## config.mk

```make
export PLATFORM = ihp-sg13g2
export DESIGN_NAME = adc_spi_sampler_flat
export DESIGN_NICKNAME = d
export VERILOG_FILES = /design/src/rtl/adc_spi_sampler_pkg.sv /design/src/rtl/adc_spi_sampler_if.sv /design/src/rtl/adc_spi_sampler_tick.sv /design/src/rtl/adc_spi_sampler.sv /design/src/flat_wrapper.sv
export SDC_FILE = /design/constraint.sdc
export NUM_CORES = 1
export LEC_CHECK = 0
export BUFFER_PORTS_ARGS = -buffer_cell sg13g2_buf_1
export CAP_MARGIN = 20
export CORE_UTILIZATION = 57
export DETAILED_ROUTE_END_ITERATION = 7
export GPL_ROUTABILITY_DRIVEN = 0
export GPL_TIMING_DRIVEN = 0
export MAX_ROUTING_LAYER = Metal4
export PLACE_DENSITY_LB_ADDON = 0.3
export SETUP_SLACK_MARGIN = 0.05
export SKIP_CTS_REPAIR_TIMING = 1
export SLEW_MARGIN = 20
export SYNTH_ARGS = -nofsm -noshare
export SYNTH_HDL_FRONTEND = slang
export SYNTH_SLANG_ARGS = --single-unit
export TNS_END_PERCENT = 50
```

## constraint.sdc

```tcl
create_clock -name clk -period 1.48 [get_ports clk]
set_clock_uncertainty 0.15 [all_clocks]
set_input_delay 0.148 -clock clk [delete_from_list [all_inputs] [get_ports clk]]
set_output_delay 0.148 -clock clk [all_outputs]
set_load 0.005 [all_outputs]
```

## src/rtl/adc_spi_sampler_pkg.sv

```systemverilog
// Shared types and timing helpers for the periodic SPI ADC sampler.
package adc_spi_pkg;

  typedef enum logic [2:0] {
    IDLE     = 3'd0,
    CS_SETUP = 3'd1,
    SHIFT    = 3'd2,
    CS_HOLD  = 3'd3,
    PUBLISH  = 3'd4
  } state_t;

  // Clock edges from the adc_cs_n falling edge to the data_refresh rising edge.
  function automatic int conv_cycles(input int data_w, input int clk_div);
    return clk_div * (2 * data_w + 2);
  endfunction

endpackage

```

## src/rtl/adc_spi_sampler_if.sv

```systemverilog
// Mode-0 SPI link between the sampler (master) and the serial ADC (slave).
interface adc_spi_sampler_if;

  logic adc_cs_n;
  logic adc_sclk;
  logic adc_miso;

  modport master (
    output adc_cs_n,
    output adc_sclk,
    input  adc_miso
  );

  modport slave (
    input  adc_cs_n,
    input  adc_sclk,
    output adc_miso
  );

endinterface

```

## src/rtl/adc_spi_sampler_tick.sv

```systemverilog
// Free-running period counter; tick marks the start of each sample period.
module sample_tick_gen #(
  parameter int SAMPLE_PERIOD = 100
) (
  input  logic clk,
  input  logic rst_n,
  input  logic enable,
  output logic tick
);

  localparam int CW = (SAMPLE_PERIOD > 1) ? $clog2(SAMPLE_PERIOD) : 1;

  logic [CW-1:0] cnt_q;

  // Held at zero while disabled so the first enabled edge always ticks.
  always_ff @(posedge clk) begin
    if (!rst_n) begin
      cnt_q <= '0;
    end else if (!enable) begin
      cnt_q <= '0;
    end else if (cnt_q == CW'(SAMPLE_PERIOD - 1)) begin
      cnt_q <= '0;
    end else begin
      cnt_q <= cnt_q + CW'(1);
    end
  end

  assign tick = enable && (cnt_q == '0);

endmodule

```

## src/rtl/adc_spi_sampler.sv

```systemverilog
// Periodically reads a serial ADC over mode-0 SPI and publishes each word
// on sample with a one-cycle data_refresh strobe for the downstream filter.
module adc_spi_sampler
  import adc_spi_pkg::*;
#(
  parameter int DATA_W        = 16,
  parameter int CLK_DIV       = 2,
  parameter int SAMPLE_PERIOD = 100
) (
  input  logic               clk,
  input  logic               rst_n,
  input  logic               enable,
  adc_spi_sampler_if.master  spi,
  output logic [DATA_W-1:0]  sample,
  output logic               data_refresh,
  output logic               busy,
  output state_t             state
);

  localparam int HW = $clog2(CLK_DIV + 1);
  localparam int BW = (DATA_W > 1) ? $clog2(DATA_W) : 1;

  generate
    if (CLK_DIV < 1) begin : g_bad_div
      $error("adc_spi_sampler: CLK_DIV must be at least 1");
    end
    if (SAMPLE_PERIOD < conv_cycles(DATA_W, CLK_DIV) + CLK_DIV + 1) begin : g_bad_period
      $error("adc_spi_sampler: SAMPLE_PERIOD too short for one conversion");
    end
  endgenerate

  logic tick;

  sample_tick_gen #(
    .SAMPLE_PERIOD(SAMPLE_PERIOD)
  ) u_tick (
    .clk   (clk),
    .rst_n (rst_n),
    .enable(enable),
    .tick  (tick)
  );

  state_t            state_q, state_d;
  logic [HW-1:0]     hcnt_q, hcnt_d;
  logic              phase_q, phase_d;
  logic [BW-1:0]     bit_q, bit_d;
  logic              sclk_q, sclk_d;
  logic              cs_n_q, cs_n_d;
  logic [DATA_W-1:0] shreg_q, shreg_d;
  logic [DATA_W-1:0] sample_q, sample_d;
  logic              refresh_q, refresh_d;
  logic              half_done;

  assign half_done = (hcnt_q == HW'(CLK_DIV - 1));

  always_ff @(posedge clk) begin
    if (!rst_n) begin
      state_q   <= IDLE;
      hcnt_q    <= '0;
      phase_q   <= 1'b0;
      bit_q     <= '0;
      sclk_q    <= 1'b0;
      cs_n_q    <= 1'b1;
      shreg_q   <= '0;
      sample_q  <= '0;
      refresh_q <= 1'b0;
    end else begin
      state_q   <= state_d;
      hcnt_q    <= hcnt_d;
      phase_q   <= phase_d;
      bit_q     <= bit_d;
      sclk_q    <= sclk_d;
      cs_n_q    <= cs_n_d;
      shreg_q   <= shreg_d;
      sample_q  <= sample_d;
      refresh_q <= refresh_d;
    end
  end

  always_comb begin
    state_d   = state_q;
    hcnt_d    = hcnt_q;
    phase_d   = phase_q;
    bit_d     = bit_q;
    sclk_d    = sclk_q;
    cs_n_d    = cs_n_q;
    shreg_d   = shreg_q;
    sample_d  = sample_q;
    refresh_d = 1'b0;

    unique case (state_q)
      IDLE: begin
        if (tick) begin
          state_d = CS_SETUP;
          cs_n_d  = 1'b0;
          hcnt_d  = '0;
        end
      end

      CS_SETUP: begin
        if (half_done) begin
          state_d = SHIFT;
          hcnt_d  = '0;
          phase_d = 1'b0;
          bit_d   = '0;
        end else begin
          hcnt_d = hcnt_q + HW'(1);
        end
      end

      // phase 0 = low half of a bit, phase 1 = high half; MISO is captured
      // on the edge that raises sclk, after a full low half of settling.
      SHIFT: begin
        if (half_done) begin
          hcnt_d = '0;
          if (!phase_q) begin
            phase_d = 1'b1;
            sclk_d  = 1'b1;
            shreg_d = {shreg_q[DATA_W-2:0], spi.adc_miso};
          end else begin
            phase_d = 1'b0;
            sclk_d  = 1'b0;
            if (bit_q == BW'(DATA_W - 1)) begin
              state_d = CS_HOLD;
            end else begin
              bit_d = bit_q + BW'(1);
            end
          end
        end else begin
          hcnt_d = hcnt_q + HW'(1);
        end
      end

      CS_HOLD: begin
        if (half_done) begin
          state_d   = PUBLISH;
          hcnt_d    = '0;
          cs_n_d    = 1'b1;
          sample_d  = shreg_q;
          refresh_d = 1'b1;
        end else begin
          hcnt_d = hcnt_q + HW'(1);
        end
      end

      PUBLISH: begin
        state_d = IDLE;
      end

      default: begin
        state_d = IDLE;
      end
    endcase
  end

  // data_refresh is a strobe, not a handshake: it is high for exactly the one
  // cycle in which sample first carries a new word, and the consumer must take
  // it then; there is no ready/back-pressure path.
  assign spi.adc_cs_n = cs_n_q;
  assign spi.adc_sclk = sclk_q;
  assign sample       = sample_q;
  assign data_refresh = refresh_q;
  assign busy         = (state_q != IDLE);
  assign state        = state_q;

endmodule

```

## src/flat_wrapper.sv

```systemverilog
// flat-port wrapper written by rule: the top's interface ports become plain ports
module adc_spi_sampler_flat import adc_spi_pkg::*;
#(
  parameter int DATA_W        = 16,
  parameter int CLK_DIV       = 2,
  parameter int SAMPLE_PERIOD = 100
)
  (clk, rst_n, enable, sample, data_refresh, busy, state, spi_adc_cs_n, spi_adc_sclk, spi_adc_miso);
  adc_spi_sampler_if spi_i ();
  input  logic clk;
  input  logic rst_n;
  input  logic enable;
  output logic [DATA_W-1:0] sample;
  output logic data_refresh;
  output logic busy;
  output state_t state;
  output wire logic [$bits(spi_i.adc_cs_n)-1:0] spi_adc_cs_n;
  output wire logic [$bits(spi_i.adc_sclk)-1:0] spi_adc_sclk;
  input wire logic [$bits(spi_i.adc_miso)-1:0] spi_adc_miso;
  assign spi_adc_cs_n = spi_i.adc_cs_n;
  assign spi_adc_sclk = spi_i.adc_sclk;
  assign spi_i.adc_miso = spi_adc_miso;
  adc_spi_sampler #(.DATA_W(DATA_W), .CLK_DIV(CLK_DIV), .SAMPLE_PERIOD(SAMPLE_PERIOD)) u_core (.clk(clk), .rst_n(rst_n), .enable(enable), .spi(spi_i), .sample(sample), .data_refresh(data_refresh), .busy(busy), .state(state));
endmodule
```

## ihp-sg13g2_excerpts/config.mk

```make
# Excerpt of ihp-sg13g2/config.mk
# The design's config.mk overrides what is set with ?=.
export DONT_USE_CELLS += \
sg13g2_lgcp_1 \
sg13g2_sighold \
sg13g2_slgcp_1 \
sg13g2_dfrbp_2
export CORE_MARGIN ?= 17.5
export PLACE_DENSITY ?= 0.65
export MIN_ROUTING_LAYER    ?= Metal2
export MAX_ROUTING_LAYER    ?= Metal5
```

## ihp-sg13g2_excerpts/tech.lef

```lef
# Excerpt of ihp-sg13g2/lef/sg13g2_tech.lef
LAYER Metal1
  TYPE ROUTING ;
  DIRECTION HORIZONTAL ;
  PITCH 0.42 ;
  WIDTH 0.16 ;
END Metal1
LAYER Metal2
  TYPE ROUTING ;
  DIRECTION VERTICAL ;
  PITCH 0.48 ;
  WIDTH 0.20 ;
END Metal2
LAYER Metal3
  TYPE ROUTING ;
  DIRECTION HORIZONTAL ;
  PITCH 0.42 ;
  WIDTH 0.20 ;
END Metal3
LAYER Metal4
  TYPE ROUTING ;
  DIRECTION VERTICAL ;
  PITCH 0.48 ;
  WIDTH 0.20 ;
END Metal4
LAYER Metal5
  TYPE ROUTING ;
  DIRECTION HORIZONTAL ;
  PITCH 0.42 ;
  WIDTH 0.20 ;
END Metal5
# Excerpt of ihp-sg13g2/lef/sg13g2_stdcell.lef
SITE CoreSite
  CLASS CORE ;
  SIZE 0.48 BY 3.78 ;
END CoreSite
```

## ihp-sg13g2_excerpts/setRC.tcl

```tcl
# Excerpt of ihp-sg13g2/setRC.tcl
# Resistance in kohm and capacitance in pF, per um of wire. Final timing uses extracted values instead.
set_layer_rc -layer Metal2 -resistance 2.53519E-03 -capacitance 1.69121E-04
set_layer_rc -layer Metal3 -resistance 1.54329E-03 -capacitance 1.82832E-04
set_layer_rc -layer Metal4 -resistance 6.31424E-04 -capacitance 1.66454E-04
set_layer_rc -layer Metal5 -resistance 6.84051E-04 -capacitance 8.57431E-05
set_wire_rc -signal -resistance 2.07259E-03 -capacitance 1.73072E-04
set_wire_rc -clock -resistance 2.48603E-03 -capacitance 1.44812E-04
```

## ihp-sg13g2_excerpts/cells.lib

```liberty
/* Excerpt of the cell library that the flow read, with its values unchanged. It holds, for a
   selection of cell families, the type with the most total area after synthesis of the first run.
   It also covers part of the worst setup path after layout of the first run. Delay tables are given
   for some arcs of that path, cut to the rows and columns near its slews and loads. Further tables
   are examples, with their first few index points only. Everything else is left out. */
/* ihp-sg13g2/lib/sg13g2_stdcell_typ_1p20V_25C.lib */
library (sg13g2_stdcell_typ_1p20V_25C) {
  delay_model : table_lookup;
  capacitive_load_unit (1,pf);
  leakage_power_unit : "1pW";
  time_unit : "1ns";
  voltage_unit : "1V";
  nom_temperature : 25;
  nom_voltage : 1.2;
  operating_conditions (sg13g2_stdcell_typ_1p20V_25C) {
    process : 1;
    temperature : 25;
    voltage : 1.2;
  }
  lu_table_template (TIMING_DELAY_7x7ds1) {
    variable_1 : input_net_transition;
    variable_2 : total_output_net_capacitance;
  }
  power_lut_template (passive_POWER_7x1ds1) {
    variable_1 : input_transition_time;
  }
  cell (sg13g2_a21oi_1) {
    area : 9.072;
    cell_leakage_power : 114.477;
    pin (Y) {
      direction : "output";
      function : "!((A1*A2)+B1)";
      timing () {
        related_pin : "A2";
        timing_sense : negative_unate;
        timing_type : combinational;
        cell_fall (TIMING_DELAY_7x7ds1) {
          index_1 ("0.0186, 0.0966");
          index_2 ("0.001, 0.0234");
          values ( \
            "0.0437264, 0.138243", \
            "0.0725252, 0.175583" \
          );
        }
      }
    }
    pin (A1) {
      direction : "input";
      capacitance : 0.00301392;
      rise_capacitance : 0.00298592;
      fall_capacitance : 0.00304192;
    }
    pin (A2) {
      direction : "input";
      capacitance : 0.00304949;
      rise_capacitance : 0.00309582;
      fall_capacitance : 0.00300316;
    }
    pin (B1) {
      direction : "input";
      capacitance : 0.00287829;
      rise_capacitance : 0.0029488;
      fall_capacitance : 0.00280779;
    }
  }
  cell (sg13g2_buf_1) {
    area : 7.2576;
    pin (X) {
      direction : "output";
      function : "A";
      timing () {
        related_pin : "A";
        timing_sense : positive_unate;
        timing_type : combinational;
        cell_fall (TIMING_DELAY_7x7ds1) {
          index_1 ("0.0186, 0.0966");
          index_2 ("0.001, 0.0234, 0.039");
          values ( \
            "0.0526983, 0.107891, 0.142774", \
            "0.0854813, 0.142136, 0.177085" \
          );
        }
      }
    }
    pin (A) {
      direction : "input";
      capacitance : 0.00226339;
      rise_capacitance : 0.00229273;
      fall_capacitance : 0.00223405;
    }
  }
  cell (sg13g2_buf_2) {
    area : 9.072;
    pin (X) {
      direction : "output";
      function : "A";
      timing () {
        related_pin : "A";
        timing_sense : positive_unate;
        timing_type : combinational;
        cell_fall (TIMING_DELAY_7x7ds1) {
          index_1 ("0.0186, 0.0966, 0.174, 0.3294");
          index_2 ("0.001, 0.0468");
          values ( \
            "0.0610477, 0.122568", \
            "0.0973287, 0.160149", \
            "0.121182, 0.185907", \
            "0.154834, 0.224317" \
          );
        }
      }
    }
    pin (A) {
      direction : "input";
      capacitance : 0.00261926;
      rise_capacitance : 0.002663;
      fall_capacitance : 0.00257552;
    }
  }
  cell (sg13g2_dfrbpq_1) {
    area : 48.9888;
    cell_leakage_power : 510.516;
    pin (Q) {
      direction : "output";
      function : "IQ";
    }
    pin (CLK) {
      direction : "input";
      capacitance : 0.00276968;
      rise_capacitance : 0.00296935;
      fall_capacitance : 0.00253673;
      internal_power () {
        rise_power (passive_POWER_7x1ds1) {
          index_1 ("0.0186, 0.0966, 0.174");
          values ( \
            "0.0110468, 0.0106605, 0.0106869" \
          );
        }
      }
    }
    pin (D) {
      direction : "input";
      capacitance : 0.00141962;
      rise_capacitance : 0.00140953;
      fall_capacitance : 0.00142972;
    }
    pin (RESET_B) {
      direction : "input";
      capacitance : 0.00508666;
      rise_capacitance : 0.00509659;
      fall_capacitance : 0.00507838;
    }
    ff (IQ,IQN) {
      clear : "RESET_B'";
      clocked_on : "CLK";
      next_state : "D";
    }
  }
  cell (sg13g2_dfrbpq_2) {
    area : 50.8032;
    pin (Q) {
      direction : "output";
      function : "IQ";
      timing () {
        related_pin : "CLK";
        timing_sense : non_unate;
        timing_type : rising_edge;
        cell_rise (TIMING_DELAY_7x7ds1) {
          index_1 ("0.0186, 0.0966");
          index_2 ("0.001, 0.0468");
          values ( \
            "0.167479, 0.239245", \
            "0.205028, 0.276785" \
          );
        }
      }
    }
    pin (CLK) {
      direction : "input";
      capacitance : 0.00277906;
      rise_capacitance : 0.00297907;
      fall_capacitance : 0.00254571;
    }
    pin (D) {
      direction : "input";
      capacitance : 0.00142328;
      rise_capacitance : 0.00141333;
      fall_capacitance : 0.00143324;
    }
    pin (RESET_B) {
      direction : "input";
      capacitance : 0.00513072;
      rise_capacitance : 0.00514108;
      fall_capacitance : 0.00512209;
    }
    ff (IQ,IQN) {
      clear : "RESET_B'";
      clocked_on : "CLK";
      next_state : "D";
    }
  }
  cell (sg13g2_nand2_1) {
    area : 7.2576;
    cell_leakage_power : 81.2456;
    pin (Y) {
      direction : "output";
      function : "!(A*B)";
    }
    pin (A) {
      direction : "input";
      capacitance : 0.00288593;
      rise_capacitance : 0.00292764;
      fall_capacitance : 0.00284422;
    }
    pin (B) {
      direction : "input";
      capacitance : 0.00297812;
      rise_capacitance : 0.00309603;
      fall_capacitance : 0.0028602;
    }
  }
  cell (sg13g2_nand3b_1) {
    area : 12.7008;
    pin (Y) {
      direction : "output";
      function : "!(!A_N*B*C)";
      timing () {
        related_pin : "C";
        timing_sense : negative_unate;
        timing_type : combinational;
        cell_fall (TIMING_DELAY_7x7ds1) {
          index_1 ("0.0186, 0.0966, 0.174");
          index_2 ("0.001, 0.0234, 0.039");
          values ( \
            "0.0602347, 0.196311, 0.289526", \
            "0.0852217, 0.226951, 0.320666", \
            "0.10193, 0.253028, 0.347963" \
          );
        }
      }
    }
    pin (A_N) {
      direction : "input";
      capacitance : 0.00222256;
      rise_capacitance : 0.00225252;
      fall_capacitance : 0.00219259;
    }
    pin (B) {
      direction : "input";
      capacitance : 0.00297309;
      rise_capacitance : 0.00307879;
      fall_capacitance : 0.00286738;
    }
    pin (C) {
      direction : "input";
      capacitance : 0.00298984;
      rise_capacitance : 0.00311115;
      fall_capacitance : 0.00286853;
    }
  }
  cell (sg13g2_o21ai_1) {
    area : 9.072;
    cell_leakage_power : 126.64;
    pin (Y) {
      direction : "output";
      function : "!((A1+A2)*B1)";
      timing () {
        related_pin : "A2";
        timing_sense : negative_unate;
        timing_type : combinational;
        cell_rise (TIMING_DELAY_7x7ds1) {
          index_1 ("0.0186, 0.0966");
          index_2 ("0.001, 0.0234");
          values ( \
            "0.0584838, 0.216364", \
            "0.0878974, 0.251992" \
          );
        }
      }
    }
    pin (A1) {
      direction : "input";
      capacitance : 0.00337155;
      rise_capacitance : 0.00346418;
      fall_capacitance : 0.00327892;
    }
    pin (A2) {
      direction : "input";
      capacitance : 0.0033406;
      rise_capacitance : 0.00352754;
      fall_capacitance : 0.00315366;
    }
    pin (B1) {
      direction : "input";
      capacitance : 0.00320963;
      rise_capacitance : 0.00329962;
      fall_capacitance : 0.00311964;
    }
  }
}
```

Word-level counts from Yosys, hierarchy flattened
Cells that the tools add are included.
{"block": "totals", "reg_bits": 52, "input_bits": 4}
{"block": "op_classes", "addsub": 3, "eq_ne": 13, "mux": 23, "n_bitwise": 3, "reduce_logical": 18}
{"operator": "two-way mux 3 bit", "n": 6}
{"operator": "two-way mux 4 bit", "n": 4}
{"operator": "inequality test 2 x 1 -> 1 bit (second input constant)", "n": 6}
{"operator": "case mux 3 bit (4 select lines)", "n": 1}
{"operator": "AND reduction 3 bit", "n": 3}
{"operator": "case mux 4 bit (2 select lines)", "n": 1}
{"operator": "AND reduction 2 bit", "n": 4}
{"operator": "adder 7 x 1 -> 7 bit (second input constant)", "n": 1}
{"operator": "== test 7 bit (second input constant)", "n": 1}
{"operator": "logical NOT 7 bit", "n": 1}
{"operator": "== test 3 x 2 -> 1 bit (second input constant)", "n": 2}
{"operator": "two-way mux 1 bit", "n": 6}
{"operator": "AND reduction 6 bit", "n": 1}
{"operator": "nonzero test 2 bit", "n": 3}
{"operator": "OR reduction 3 bit", "n": 2}
{"operator": "AND reduction 5 bit", "n": 1}
{"operator": "adder 4 x 1 -> 4 bit (second input constant)", "n": 1}
{"operator": "== test 4 bit (second input constant)", "n": 1}
{"operator": "two-way mux 2 bit", "n": 2}
{"operator": "case mux 1 bit (2 select lines)", "n": 2}
{"operator": "case mux 2 bit (2 select lines)", "n": 1}
{"operator": "== test 3 x 1 -> 1 bit (second input constant)", "n": 1}
{"operator": "logical NOT 3 bit", "n": 1}
{"operator": "inverter 1 bit", "n": 3}
{"operator": "5 further kinds", "n": 5}

Logic depth before layout (Yosys ltp)
Gate-level depths: netlist of the first run.
{"block": "depth", "ltp_word": 5, "ltp_mapped": 6, "ltp_nobuf": 4}

Modules after synthesis
Synthesis of the first run repeated with hierarchy kept, for this count alone.
{"block": "hier_totals", "hier_cells": 265, "hier_area_um2": 4516.0}
{"module": "adc_spi_sampler", "n_inst": 1, "cells_per_inst": 223, "area_each_um2": 3833.8, "seq_area_each_um2": 2204.5}
{"module": "sample_tick_gen", "n_inst": 1, "cells_per_inst": 42, "area_each_um2": 682.2, "seq_area_each_um2": 342.9}

Worst setup path before layout of the first run
OpenSTA, ideal clock, no wires.
{"block": "synth_timing", "path_type": "register to register", "from": "reg u_core.state_q[2] (netlist: u_core.state[2])", "to": "reg u_core.shreg_q[10]", "setup_time_ns": 0.128, "arrival_time_ns": 0.896, "required_ns": 1.202, "slack_ns": 0.306, "stages_incl_launch_ff": 7, "path_buffers": 2, "period_less_slack_ns": 1.174, "cell_sequence": "dfrbpq_1 > nand2b_1 > buf_1 > nor4_2 > buf_2 > nand3_1 > o21ai_1"}
{"block": "synth_via", "elab_chain_len": 2}
{"element": "start, declared", "line_no": "adc_spi_sampler.sv:43", "source": "state_t state_q, state_d;"}
{"element": "start signal, assigned", "line_no": "adc_spi_sampler.sv:68", "source": "state_q <= state_d;"}
{"element": "== test 3 x 2 -> 1 bit", "line_no": "adc_spi_sampler.sv:91", "source": "unique case (state_q)"}
{"element": "AND reduction 3 bit (no source line)"}
{"element": "end signal, assigned", "line_no": "adc_spi_sampler.sv:74", "source": "shreg_q <= shreg_d;"}
{"element": "end, declared", "line_no": "adc_spi_sampler.sv:49", "source": "logic [DATA_W-1:0] shreg_q, shreg_d;"}
No other way between the ends.
A chain may end at the register's enable or synchronous reset.

Final worst setup path of the first run
{"block": "layout_timing", "from": "reg u_core.hcnt_q[0]", "to": "reg u_core.sample_q[15] (netlist: u_core.sample[15])"}
{"block": "layout_via", "elab_chain_len": 2}
{"element": "start, declared", "line_no": "adc_spi_sampler.sv:44", "source": "logic [HW-1:0] hcnt_q, hcnt_d;"}
{"element": "start signal, assigned", "line_no": "adc_spi_sampler.sv:69", "source": "hcnt_q <= hcnt_d;"}
{"element": "== test 2 x 1 -> 1 bit", "line_no": "adc_spi_sampler.sv:54", "source": "assign half_done = (hcnt_q == HW'(CLK_DIV - 1));"}
{"element": "AND reduction 2 bit (no source line)"}
{"element": "end signal, assigned", "line_no": "adc_spi_sampler.sv:75", "source": "sample_q <= sample_d;"}
{"element": "end, declared", "line_no": "adc_spi_sampler.sv:50", "source": "logic [DATA_W-1:0] sample_q, sample_d;"}
No other way between the ends.

The excerpt's cells in the synthesized netlist of the first run
{"cell_type": "dfrbpq_1", "n": 52, "area_um2": 2547.4}
{"cell_type": "o21ai_1", "n": 35, "area_um2": 317.5}
{"cell_type": "nand2_1", "n": 37, "area_um2": 268.5}
{"cell_type": "a21oi_1", "n": 22, "area_um2": 199.6}
{"cell_type": "buf_1", "n": 14, "area_um2": 101.6}
{"cell_type": "nand3b_1", "n": 3, "area_um2": 38.1}
{"cell_type": "buf_2", "n": 3, "area_um2": 27.2}
{"cell_type": "types not in the excerpt (20)", "n": 88, "area_um2": 845.5}
{"cell_type": "all cells", "n": 254, "area_um2": 4345.5}

Cell delays on the worst setup path of the routed design of the first run
With extracted wires. A load is pins plus wire; the timer also models wire resistance, so a delay can differ from the table's value at that load.
{"block": "layout_path_start", "path_type": "register to register", "launch_clock_arrival_ns": 0.2323}
{"cell_type": "dfrbpq_2", "pins": "CLK to Q", "edges": "rise to rise", "input_wire_delay_ns": 0.0000, "in_slew_ns": 0.0503, "fanout": 7, "output_load_pF": 0.0339, "arc_delay_ns": 0.2338}
{"cell_type": "nand3b_1", "pins": "C to Y", "edges": "rise to fall", "input_wire_delay_ns": 0.0009, "in_slew_ns": 0.0795, "fanout": 2, "output_load_pF": 0.0127, "arc_delay_ns": 0.1530}
{"cell_type": "buf_2", "pins": "A to X", "edges": "fall to fall", "input_wire_delay_ns": 0.0003, "in_slew_ns": 0.1287, "fanout": 3, "output_load_pF": 0.0179, "arc_delay_ns": 0.1306}
{"cell_type": "buf_2", "pins": "A to X", "edges": "fall to fall", "input_wire_delay_ns": 0.0002, "in_slew_ns": 0.0422, "fanout": 8, "output_load_pF": 0.0445, "arc_delay_ns": 0.1300}
{"cell_type": "buf_1", "pins": "A to X", "edges": "fall to fall", "input_wire_delay_ns": 0.0015, "in_slew_ns": 0.0809, "fanout": 3, "output_load_pF": 0.0157, "arc_delay_ns": 0.1159}
{"cell_type": "buf_2", "pins": "A to X", "edges": "fall to fall", "input_wire_delay_ns": 0.0000, "in_slew_ns": 0.0579, "fanout": 8, "output_load_pF": 0.0402, "arc_delay_ns": 0.1322}
{"cell_type": "o21ai_1", "pins": "A2 to Y", "edges": "fall to rise", "input_wire_delay_ns": 0.0005, "in_slew_ns": 0.0741, "fanout": 1, "output_load_pF": 0.0054, "arc_delay_ns": 0.1114}
{"cell_type": "a21oi_1", "pins": "A2 to Y", "edges": "rise to fall", "input_wire_delay_ns": 0.0000, "in_slew_ns": 0.0956, "fanout": 1, "output_load_pF": 0.0037, "arc_delay_ns": 0.0844}
{"block": "layout_capture", "arrival_time_ns": 1.3270, "required_ns": 1.4398, "slack_ns": 0.1128}

==> impl_metrics.csv, run 1 <==
group,metric,value,unit
yosys,synthFlopType,"dfrbpq_1",
worst_setup_path,slowest_stage,"dfrbpq_2",
clock_network,clock_latency,230,ps
global_routing,grt_pass1_wl,12.7,mm
power_and_ir_drop,p_int,2.17,mW
yosys,yosysTopAreaCell,"dfrbpq_1",
yosys,yosys_register_bits,52,
layout,diodes,0,
route,ant_nets,0,
global_routing,grt_pass1_vias,1984,
timing,max_freq,731,MHz
floorplanning,tap_cells,0,
layout,drive_gt1_frac,0.0765,
floorplanning,coreArea,0.00722,mm^2
layout,fin_util,0.734,
worst_hold_path,hold_depth,3,
global_routing,grt.overflow.total,0,
route,num_vias,2134,
yosys,synthesis.area,0.00435,mm^2
layout,fill_cells,318,
timing,relSlewSlack,0.908,
layout,seq_area,0.00255,mm^2
power_and_ir_drop,power,2.56,mW
placed_design,dpl.hpwl,6.06,mm
timing,finalSetupTns,0,ps
clock_network,cts-root-buf,"buf_4",
timing,setup_viol_count_final,0,
route,viasPerCell,5.83,
run_status,status,"completed",
timing,timing.final.ws_setup,113,ps
worst_hold_path,hp-class,"in -> reg",
job,maxCapViolations,0,
floorplanning,die-area,0.0150,mm^2
power_and_ir_drop,power_density,483,mW/mm^2
power_and_ir_drop,p_clk_frac,0.207,
yosys,yosys_warnings,1,
layout,multiInputGateArea,0.00163,mm^2
timing,rsz0062_at_grt,"false",
worst_setup_path,crit_required,1440,ps
power_and_ir_drop,ir_drop,6.24,mV
clock_network,clockBufferDepth,2,
timing,finalHoldViolCount,0,
route,wl_per_cell,22.1,um
clock_network,cts-htree-levels,3,
placed_design,portBuffers,26,
worst_setup_path,start_kind,"flip-flop",
floorplanning,rows,22,
yosys,yosysMostFrequentCell,"dfrbpq_1",
worst_setup_path,crit_path_start,"u_core.hcnt_q[0]$_SDFFE_PN0P_",
timing,tightestPinTransition,230,ps
layout,areaGrowthSynthToFinish,22.0,%
timing,min_period_over_period,0.924,
yosys,synthCells,254,
yosys,yosys-top-cells-area,"dfrbpq_1, o21ai_1, nand2_1",
power_and_ir_drop,combPwrFrac,0.045,
worst_setup_path,r2r_slack,110,ps
timing,worst_hold_slack,53.0,ps
floorplanning,io_pins,27,
global_routing,grt.total_usage,0.108,
yosys,ys_types,27,
yosys,avgSynthCellArea,17.1,um^2
worst_setup_path,slowest_delay,230,ps
worst_setup_path,critPathArrivalTime,1330,ps
worst_setup_path,crit_end,"u_core.sample[15]$_SDFFE_PN0P_",
power_and_ir_drop,p_sw,0.390,mW
worst_setup_path,path_cells,"nand3b_1, buf_2, buf_2, buf_1, buf_2, o21ai_1, a21oi_1",
power_and_ir_drop,p_leak,148,nW
global_routing,grt_max_degree,9,
floorplanning,fp.dieW,122,um
route,drt_iter0_drc,116,
worst_setup_path,r2r_start,"u_core.hcnt_q[0]$_SDFFE_PN0P_",
worst_setup_path,regToRegEndpoint,"u_core.sample[15]$_SDFFE_PN0P_",
yosys,seq_area_frac_synth,0.586,
route,drt-total-wl,8.10,mm
layout,finish.net_count,368,
power_and_ir_drop,seqPwrFrac,0.748,
timing,drv_fanout,0,
clock_network,cts_tree,"built",
clock_network,cts_inserted_buffers,9,
yosys,synth_commonest_cells,"dfrbpq_1, nand2_1, o21ai_1",
worst_setup_path,critPathCaptureType,"flip-flop",
yosys,synth.top_cell.area_share,0.586,
worst_setup_path,worstSetupPathType,"reg -> reg",
route,dr.pass1.iters,4,
floorplanning,start_util,0.601,
clock_network,clkTransAtPathRegs,50,ps
power_and_ir_drop,p_sw_frac,0.152,
timing,drv_slew,0,
timing,post-route-min-period,1370,ps
worst_setup_path,crit_path_frequent_cell,"buf_2",
clock_network,cts.sink_count,52,
worst_setup_path,path_max_fanout,8,
worst_setup_path,r2r_cells,7,
route,drc_errors,0,
placed_design,place_ws,-81.7,ps
global_routing,antenna_found_initial,0,
floorplanning,die_y,122,um
[worst max-delay path: cells and delay by family, from the launching register on]
kind,cells,cell delay (ps)
compound gates,2,190
flops,1,230
buf+inv,4,510
simple gates,1,150
[power by group through the flow]
stage,Clock [mW],Sequential [mW],Combinational (mW)
after floorplan,0,1.94,0.0683
after global placement,0,1.94,0.0934
after detailed placement,0,1.94,0.103
after CTS,0.544,1.91,0.104
after global routing,0.598,1.91,0.130
final,0.530,1.92,0.116
[layout by cell type, fill, tap and decap left out, types with 2 or more instances in the layout]
master     n
buf_1     52
nand4_1    8
nor4_1     2
dfrbpq_1  49
o21ai_1   35
buf_4     12
xor2_1     4
a221oi_1   2
nor2_2     2
buf_8      2
nor2_1    14
buf_2      7
nand3_1   18
nand3b_1   3
a21oi_1   22
tiehi     52
nand2b_1   7
xnor2_1    4
nor3_1     9
dfrbpq_2   3
inv_1     12
nand2_1   37
[cell type report]
class,instances,share of cell area
Sequential cell,52,0.481
Multi-Input combinational cell,176,0.307
Timing Repair Buffer,48,0.0770
Tie cell,52,0.0712
Buffer,17,0.0263
Clock buffer,9,0.0246
Inverter,8,0.00821
Clock inverter,4,0.00411
[routing by layer]
layer | routed length (um) | share of wire | vias to the layer above | global-route usage
Metal3 | 3240 | 0.40 | 83 | 0.108
Metal1 | - | - | 1088 | -
Metal4 | 331 | 0.041 | 0 | 0
Metal5 | 0 | 0 | - | -
Metal2 | 4530 | 0.56 | 963 | 0.217
[stage by stage]
step / area [um^2] / instances
2_1_floorplan: 4720 / 305
3_3_place_gp: 4900 / 331
3_5_place_dp: 5020 / 347
4_1_cts: 5170 / 360
5_1_grt: 5300 / 366
6_report: 5300 / 366
[state kept, by name, summed over array words and instances, names as in the netlist]
signal and cells:
u_core.data_refresh 1, u_core.state 3, u_core.u_tick.cnt_q 7, u_core.phase_q 1, u_core.shreg_q 16, u_core.sample 16, u_core.spi.adc_cs_n 1, u_core.hcnt_q 2
u_core.bit_q 4, u_core.spi.adc_sclk 1
[cell families (layout without fill, tap and decap cells)]
group                     count (synthesis)  after routing  share of synthesized area
other                                     1             52                    0.00167
and+or+nand+nor                         107            107                      0.213
muxes                                     1              1                    0.00418
xor gates and xnor gates                  8              8                     0.0267
buffers and inverters                    25             86                     0.0397
DFF                                      52             52                      0.586
AOI/OAI and AO/OA                        60             60                      0.128
[how the worst min path moves through the flow]
stage                                     from                               to  slack (ps)
2_1_floorplan                     spi_adc_miso   u_core.shreg_q[0]$_SDFFE_PN0P_         100
3_3_place_gp   u_core.shreg_q[10]$_SDFFE_PN0P_  u_core.shreg_q[11]$_SDFFE_PN0P_         140
3_5_place_dp    u_core.shreg_q[0]$_SDFFE_PN0P_   u_core.shreg_q[1]$_SDFFE_PN0P_         150
4_1_cts                           spi_adc_miso   u_core.shreg_q[0]$_SDFFE_PN0P_         -50
5_1_grt                                  rst_n    u_core.sample[0]$_SDFFE_PN0P_          30
6_report                                 rst_n    u_core.sample[0]$_SDFFE_PN0P_          50
(Power assumes the default switching activity.)
==> inputs of run 2 (changes only) <==
ABC_AREA = 1   (was unset)
==> run 2 against run 1 <==
Critical path depth is 1 higher. Global-route usage is 1.7 points lower. Non-clock buffer count is 13 lower. Core utilization is 2.5 points lower. Worst hold slack better by 1.1 ps. Via count is 13% lower. Critical endpoint is now u_core.shreg_q[13]$_SDFFE_PN0P_.
==> impl_metrics.csv, run 2 <==
group,metric,value,unit
run_status,status,"completed",
worst_setup_path,r2r_slack,160,ps
layout,drive_gt1_frac,0.0833,
worst_setup_path,path_max_fanout,8,
worst_setup_path,slowest_delay,220,ps
timing,tightestPinTransition,211,ps
power_and_ir_drop,ir_drop,4.12,mV
yosys,yosys_register_bits,52,
yosys,synthesis.area,0.00421,mm^2
power_and_ir_drop,p_int,2.46,mW
route,dr.pass1.iters,4,
job,maxCapViolations,0,
worst_hold_path,min-delay-start,"rst_n",
floorplanning,die-area,0.0146,mm^2
power_and_ir_drop,p_leak,149,nW
yosys,yosysTopAreaCell,"dfrbpq_1",
route,drc_errors,0,
global_routing,grt_pass1_wl,10.6,mm
global_routing,grt.total_usage,0.0915,
worst_setup_path,critPathCaptureType,"flip-flop",
worst_setup_path,path_cells,"nor2_2, nand2_2, nor2_2, nand2_2, buf_4, buf_2, o21ai_1, a21oi_1",
placed_design,place_ws,72.6,ps
timing,relSlewSlack,0.916,
placed_design,dpl.hpwl,5.16,mm
worst_setup_path,crit_required,1440,ps
placed_design,portBuffers,25,
power_and_ir_drop,power_density,615,mW/mm^2
power_and_ir_drop,combPwrFrac,0.147,
global_routing,grt_max_degree,9,
route,drt_iter0_drc,54,
yosys,ys_types,19,
worst_setup_path,slowest_stage,"dfrbpq_1",
clock_network,cts.sink_count,52,
clock_network,cts_tree,"built",
timing,min_period_over_period,0.889,
yosys,yosys-top-cells-area,"dfrbpq_1, a21oi_1, o21ai_1",
timing,drv_fanout,0,
yosys,synth.top_cell.area_share,0.606,
global_routing,antenna_found_initial,0,
clock_network,clkTransAtPathRegs,50,ps
clock_network,clockBufferDepth,2,
power_and_ir_drop,p_clk_frac,0.170,
timing,max_freq,760,MHz
timing,setup_viol_count_final,0,
layout,mostFrequentLayoutCell,"tiehi",
route,viasPerCell,5.16,
worst_setup_path,worstSetupPathType,"reg -> reg",
clock_network,cts_inserted_buffers,9,
timing,timing.final.ws_setup,164,ps
route,wl_per_cell,18.5,um
worst_hold_path,hold_depth,3,
global_routing,grt_pass1_vias,1837,
floorplanning,fp.dieW,121,um
yosys,seq_area_frac_synth,0.606,
worst_hold_path,hp-class,"in -> reg",
worst_setup_path,start_kind,"flip-flop",
route,num_vias,1859,
clock_network,cts-htree-levels,3,
global_routing,grt.overflow.total,0,
power_and_ir_drop,p_sw_frac,0.205,
floorplanning,die_y,121,um
layout,finish.net_count,362,
layout,areaGrowthSynthToFinish,19.8,%
clock_network,cts-root-buf,"buf_4",
layout,mostFrequentLayoutCells,"tiehi, dfrbpq_1, buf_1, inv_1, a21oi_1",
worst_setup_path,r2r_start,"u_core.state[2]$_SDFFE_PN0P_",
yosys,avgSynthCellArea,16.4,um^2
yosys,synth_commonest_cells,"dfrbpq_1, a21oi_1, o21ai_1",
clock_network,clock_latency,230,ps
power_and_ir_drop,seqPwrFrac,0.683,
power_and_ir_drop,p_sw,0.636,mW
route,drt-total-wl,6.68,mm
floorplanning,rows,22,
floorplanning,coreArea,0.00711,mm^2
floorplanning,io_pins,27,
worst_setup_path,regToRegEndpoint,"u_core.shreg_q[13]$_SDFFE_PN0P_",
floorplanning,start_util,0.592,
worst_hold_path,whs_endpoint,"u_core.spi.adc_cs_n$_SDFFE_PN1P_",
timing,drv_slew,0,
yosys,yosysMostFrequentCell,"dfrbpq_1",
yosys,yosys_warnings,1,
yosys,synthFlopType,"dfrbpq_1",
worst_setup_path,r2r_cells,8,
timing,finalHoldViolCount,0,
worst_setup_path,critPathArrivalTime,1280,ps
layout,diodes,0,
route,ant_nets,0,
timing,finalSetupTns,0,ps
yosys,synthCells,256,
timing,rsz0062_at_grt,"false",
floorplanning,tap_cells,0,
timing,post-route-min-period,1320,ps
layout,fin_util,0.709,
==> run 2: cell types whose count changed after synthesis, moves of 6 or more <==
cell / delta
inv_1: +26
a21oi_1: +16
nand2_1: -15
nand3_1: -12
nor2_1: +11
buf_1: -8
nand2b_1: -7
nor2b_1: +6
==> run 2: layout make-up <==
class	count	area, um^2
plain buffers	12	109
clock buffers	9	131
clock inverters	4	21.8
fillers	345	2060
inverters	36	200
multi-input cells	155	1350
flip-flops and latches	52	2550
tie cells	52	377
repair buffers	40	307
==> run 2: critical path, delay by kind of cell, from the launching register on <==
family / cells / cell delay, ps
compound gates: 2 / 200
flops: 1 / 220
buf+inv: 2 / 230
simple gates: 4 / 400
==> run 2: cells by family (layout without fill, tap and decap cells) <==
logic type | Yosys count | count (layout) | share of synthesized area
buffers and inverters | 48 | 101 | 0.0733
other | 1 | 52 | 0.00173
AO/OA/AOI/OAI | 74 | 74 | 0.161
flip-flops | 52 | 52 | 0.606
AND/OR/NAND/NOR | 81 | 81 | 0.158
==> run 2: per-stage QoR <==
stage / instance area (um^2) / std cells / hold WS (ps) / power [mW]
floorplan: 4580 / 307 / 95.6 / 2.45
global placement: 4760 / 332 / 109 / 2.55
detailed placement: 4830 / 342 / 110 / 2.58
CTS: 4980 / 355 / -40.9 / 3.10
global route: 5040 / 360 / 51.2 / 3.23
finish: 5040 / 360 / 54.1 / 3.10
==> run 2: layer usage <==
layer	vias to the layer above	wire length, um	global-route usage
Metal1	1029	-	-
Metal2	803	3860	0.179
Metal3	27	2720	0.0949
Metal4	0	94	0
Metal5	-	0	-
==> run 2: power groups by stage <==
stage | clock [mW] | sequential [mW] | combinational, mW
5_1_grt | 0.593 | 2.12 | 0.514
2_1_floorplan | 0 | 2.13 | 0.321
6_report | 0.526 | 2.12 | 0.456
3_5_place_dp | 0 | 2.14 | 0.439
4_1_cts | 0.545 | 2.11 | 0.441
3_3_place_gp | 0 | 2.14 | 0.413
==> run 2: worst max path at each step <==
stage                                 startpoint                               to  slack, ps  depth (start not counted)
global placement    u_core.state[1]$_SDFFE_PN0P_    u_core.sample[8]$_SDFFE_PN0P_        240                          7
global route        u_core.state[2]$_SDFFE_PN0P_   u_core.shreg_q[8]$_SDFFE_PN0P_         50                          8
detailed placement  u_core.state[1]$_SDFFE_PN0P_    u_core.sample[9]$_SDFFE_PN0P_         70                          8
CTS                 u_core.state[1]$_SDFFE_PN0P_    u_core.sample[9]$_SDFFE_PN0P_         50                          8
finish              u_core.state[2]$_SDFFE_PN0P_  u_core.shreg_q[13]$_SDFFE_PN0P_        160                          8
floorplan           u_core.state[1]$_SDFFE_PN0P_   u_core.sample[10]$_SDFFE_PN0P_        420                          7
==> inputs of run 3 (changes only) <==
RECOVER_POWER = 100   (was unset)
SYNTH_HIERARCHICAL = 1   (was unset)
==> run 3 against run 2 <==
Area after synthesis rose by 3.5%. Highest routed layer unchanged. Via count rose by 3.7%. Core utilization down 0.45 points. Critical path type unchanged. Setup slack worse by 55 ps. Wire length grew 2.1%. Sequential power down 7%. Non-clock buffer count is 3 lower. Die area rose by 2.5%. Sequential cell count stayed put. Critical path depth did not move. First-iteration DRC count grew 78%.
==> impl_metrics.csv, run 3 <==
group,metric,value,unit
yosys,synth_xor_area_frac,0.00667,
yosys,synth_comb_area_leader,"compound AO/OA/AOI/OAI gates",
power_and_ir_drop,seqPwrFrac,0.731,
global_routing,grt.total_usage,0.0929,
route,ant_nets,0,
timing,max_freq,729,MHz
clock_network,clockBufferDepth,2,
clock_network,cts-root-buf,"buf_4",
timing,rsz0062_at_grt,"true",
clock_network,clock_latency,230,ps
global_routing,grt_pass1_wl,11.1,mm
route,metal2_length,3.80,mm
global_routing,grt_max_degree,9,
floorplanning,start_util,0.602,
clock_network,cts_tree,"built",
power_and_ir_drop,power_density,528,mW/mm^2
layout,fin_util,0.705,
placed_design,portBuffers,26,
timing,finalSetupTns,0,ps
power_and_ir_drop,p_leak,152,nW
yosys,yosysTopAreaCell,"dfrbpq_1",
worst_setup_path,start_kind,"flip-flop",
route,drt_iter0_drc,96,
power_and_ir_drop,power,2.69,mW
worst_setup_path,worstSetupPathType,"reg -> reg",
yosys,synthFlopType,"dfrbpq_1",
yosys,yosys_warnings,5,
floorplanning,fp.dieW,122,um
timing,drv_fanout,0,
floorplanning,tap_cells,0,
route,drc_errors,0,
route,dr.pass1.iters,4,
power_and_ir_drop,p_clk_frac,0.194,
yosys,yosys_register_bits,52,
timing,post-route-min-period,1370,ps
global_routing,grt.overflow.total,0,
timing,finalHoldViolCount,0,
timing,drv_slew,0,
yosys,synth_commonest_cells,"dfrbpq_1, a21oi_1, inv_1",
route,wl_metal3,2.82,mm
run_status,status,"completed",
layout,areaGrowthSynthToFinish,17.0,%
worst_setup_path,r2r_slack,110,ps
clock_network,cts-htree-levels,3,
yosys,yosys.area_share.simple,0.138,
floorplanning,die-area,0.0150,mm^2
yosys,yosysMostFrequentCell,"dfrbpq_1",
layout,diodes,0,
yosys,ys_types,21,
global_routing,use_metal4,0.00320,
job,maxCapViolations,0,
global_routing,gr-usage-metal2,0.181,
global_routing,top_usage_layer,"Metal2",
yosys,synthesis.area,0.00435,mm^2
timing,tightestPinTransition,317,ps
global_routing,grt_pass1_vias,1918,
floorplanning,coreArea,0.00722,mm^2
floorplanning,rows,22,
worst_setup_path,path_max_fanout,8,
yosys,avgSynthCellArea,16.2,um^2
clock_network,cts_inserted_buffers,9,
yosys,synth_mux_area_frac,0,
route,drt-total-wl,6.81,mm
clock_network,cts.sink_count,52,
timing,setup_viol_count_final,0,
placed_design,placed_cells,355,
floorplanning,io_pins,27,
layout,finish.net_count,371,
timing,min_period_over_period,0.926,
power_and_ir_drop,ir_drop,6.52,mV
clock_network,clkTransAtPathRegs,50,ps
yosys,yosys-top-cells-area,"dfrbpq_1, a21oi_1, o21ai_1",
power_and_ir_drop,p_sw_frac,0.167,
layout,drive_gt1_frac,0.0542,
global_routing,antenna_found_initial,0,
floorplanning,die_y,122,um
power_and_ir_drop,p_int,2.24,mW
yosys,seq_area_frac_synth,0.585,
layout,fin_cells,369,
worst_setup_path,critPathArrivalTime,1330,ps
worst_setup_path,crit_required,1440,ps
route,viasPerCell,5.22,
power_and_ir_drop,combPwrFrac,0.075,
layout,fill_cells,359,
global_routing,metal3_usage,0.0940,
yosys,synth.top_cell.area_share,0.585,
power_and_ir_drop,p_sw,0.450,mW
worst_hold_path,hp-class,"in -> reg",
yosys,synth_compound_area_frac,0.173,
route,dr_wl_metal4,197,um
route,num_vias,1928,
placed_design,dpl.hpwl,5.38,mm
layout,mostFrequentLayoutCells,"dfrbpq_1, tiehi, inv_1, a21oi_1, buf_1",
timing,relSlewSlack,0.874,
worst_setup_path,critPathCaptureType,"flip-flop",
yosys,synthCells,269,
route,wl_per_cell,18.5,um
[run 3: changes by cell type after synthesis, moves of 3 or more]
cell / change
a21oi_1: +7
buf_1: -3
buf_4: +4
inv_1: +11
nand2_1: -3
nand3_1: +7
nand4_1: -4
nor2_1: -9
nor2b_1: -3
nor3_1: -4
o21ai_1: +3
[run 3: power by group through the flow]
stage          Combinational (mW)  Clock [mW]  Sequential (mW)
2_1_floorplan               0.147           0             1.99
3_3_place_gp                0.193           0             1.99
3_5_place_dp                0.202           0             2.00
4_1_cts                     0.203       0.537             1.97
5_1_grt                     0.230       0.581             1.97
6_report                    0.201       0.522             1.97
[run 3: worst paths after layout]
path | start | endpoint | depth (start not counted)
hold reg to reg | u_core/hcnt_q[1]$_SDFFE_PN0P_ | u_core/hcnt_q[1]$_SDFFE_PN0P_ | 2
setup reg to reg | u_core/state[1]$_SDFFE_PN0P_ | u_core/sample[11]$_SDFFE_PN0P_ | 8
setup / recovery | u_core/state[1]$_SDFFE_PN0P_ | u_core/sample[11]$_SDFFE_PN0P_ | 8
hold / removal | enable | u_core/u_tick/cnt_q[6]$_SDFF_PP0_ | 5
[run 3: through the flow]
stage | area [um^2] | setup WS, ps | hold slack, ps
final | 5090 | 109 | 39.8
after CTS | 5130 | 130 | -22.0
after detailed placement | 4980 | 156 | 117
after global placement | 4900 | 206 | 115
after floorplan | 4720 | 324 | 105
after global routing | 5090 | 27.2 | 38.5
[run 3: layout make-up]
class / count / area (um^2) / area share
flip-flops and latches: 52 / 2550 / 0.500
multi-input cells: 154 / 1360 / 0.268
tie cells: 52 / 377 / 0.0741
repair buffers: 37 / 279 / 0.0549
inverters: 49 / 270 / 0.0531
clock buffers: 9 / 131 / 0.0257
plain buffers: 12 / 103 / 0.0203
clock inverters: 4 / 21.8 / 0.00428
[run 3: cells by family after synthesis]
family / after synthesis
AOI/OAI and AO/OA: 83
xor gates and xnor gates: 2
buffers and inverters: 61
DFF: 52
other: 2
and+or+nand+nor: 69
[run 3: metal layers]
| layer | vias to the layer above | part of all wire |
|---|---|---|
| Metal5 | - | 0 |
| Metal4 | 0 | 0.029 |
| Metal3 | 51 | 0.41 |
| Metal2 | 819 | 0.56 |
| Metal1 | 1058 | - |
[run 3: critical path: stages (launching register included)]
cell      delay, ps
dfrbpq_1        230
inv_2            80
nor2_1           90
nand3_1         120
buf_4           120
buf_1           100
buf_1           170
o21ai_1         140
a21oi_1          50
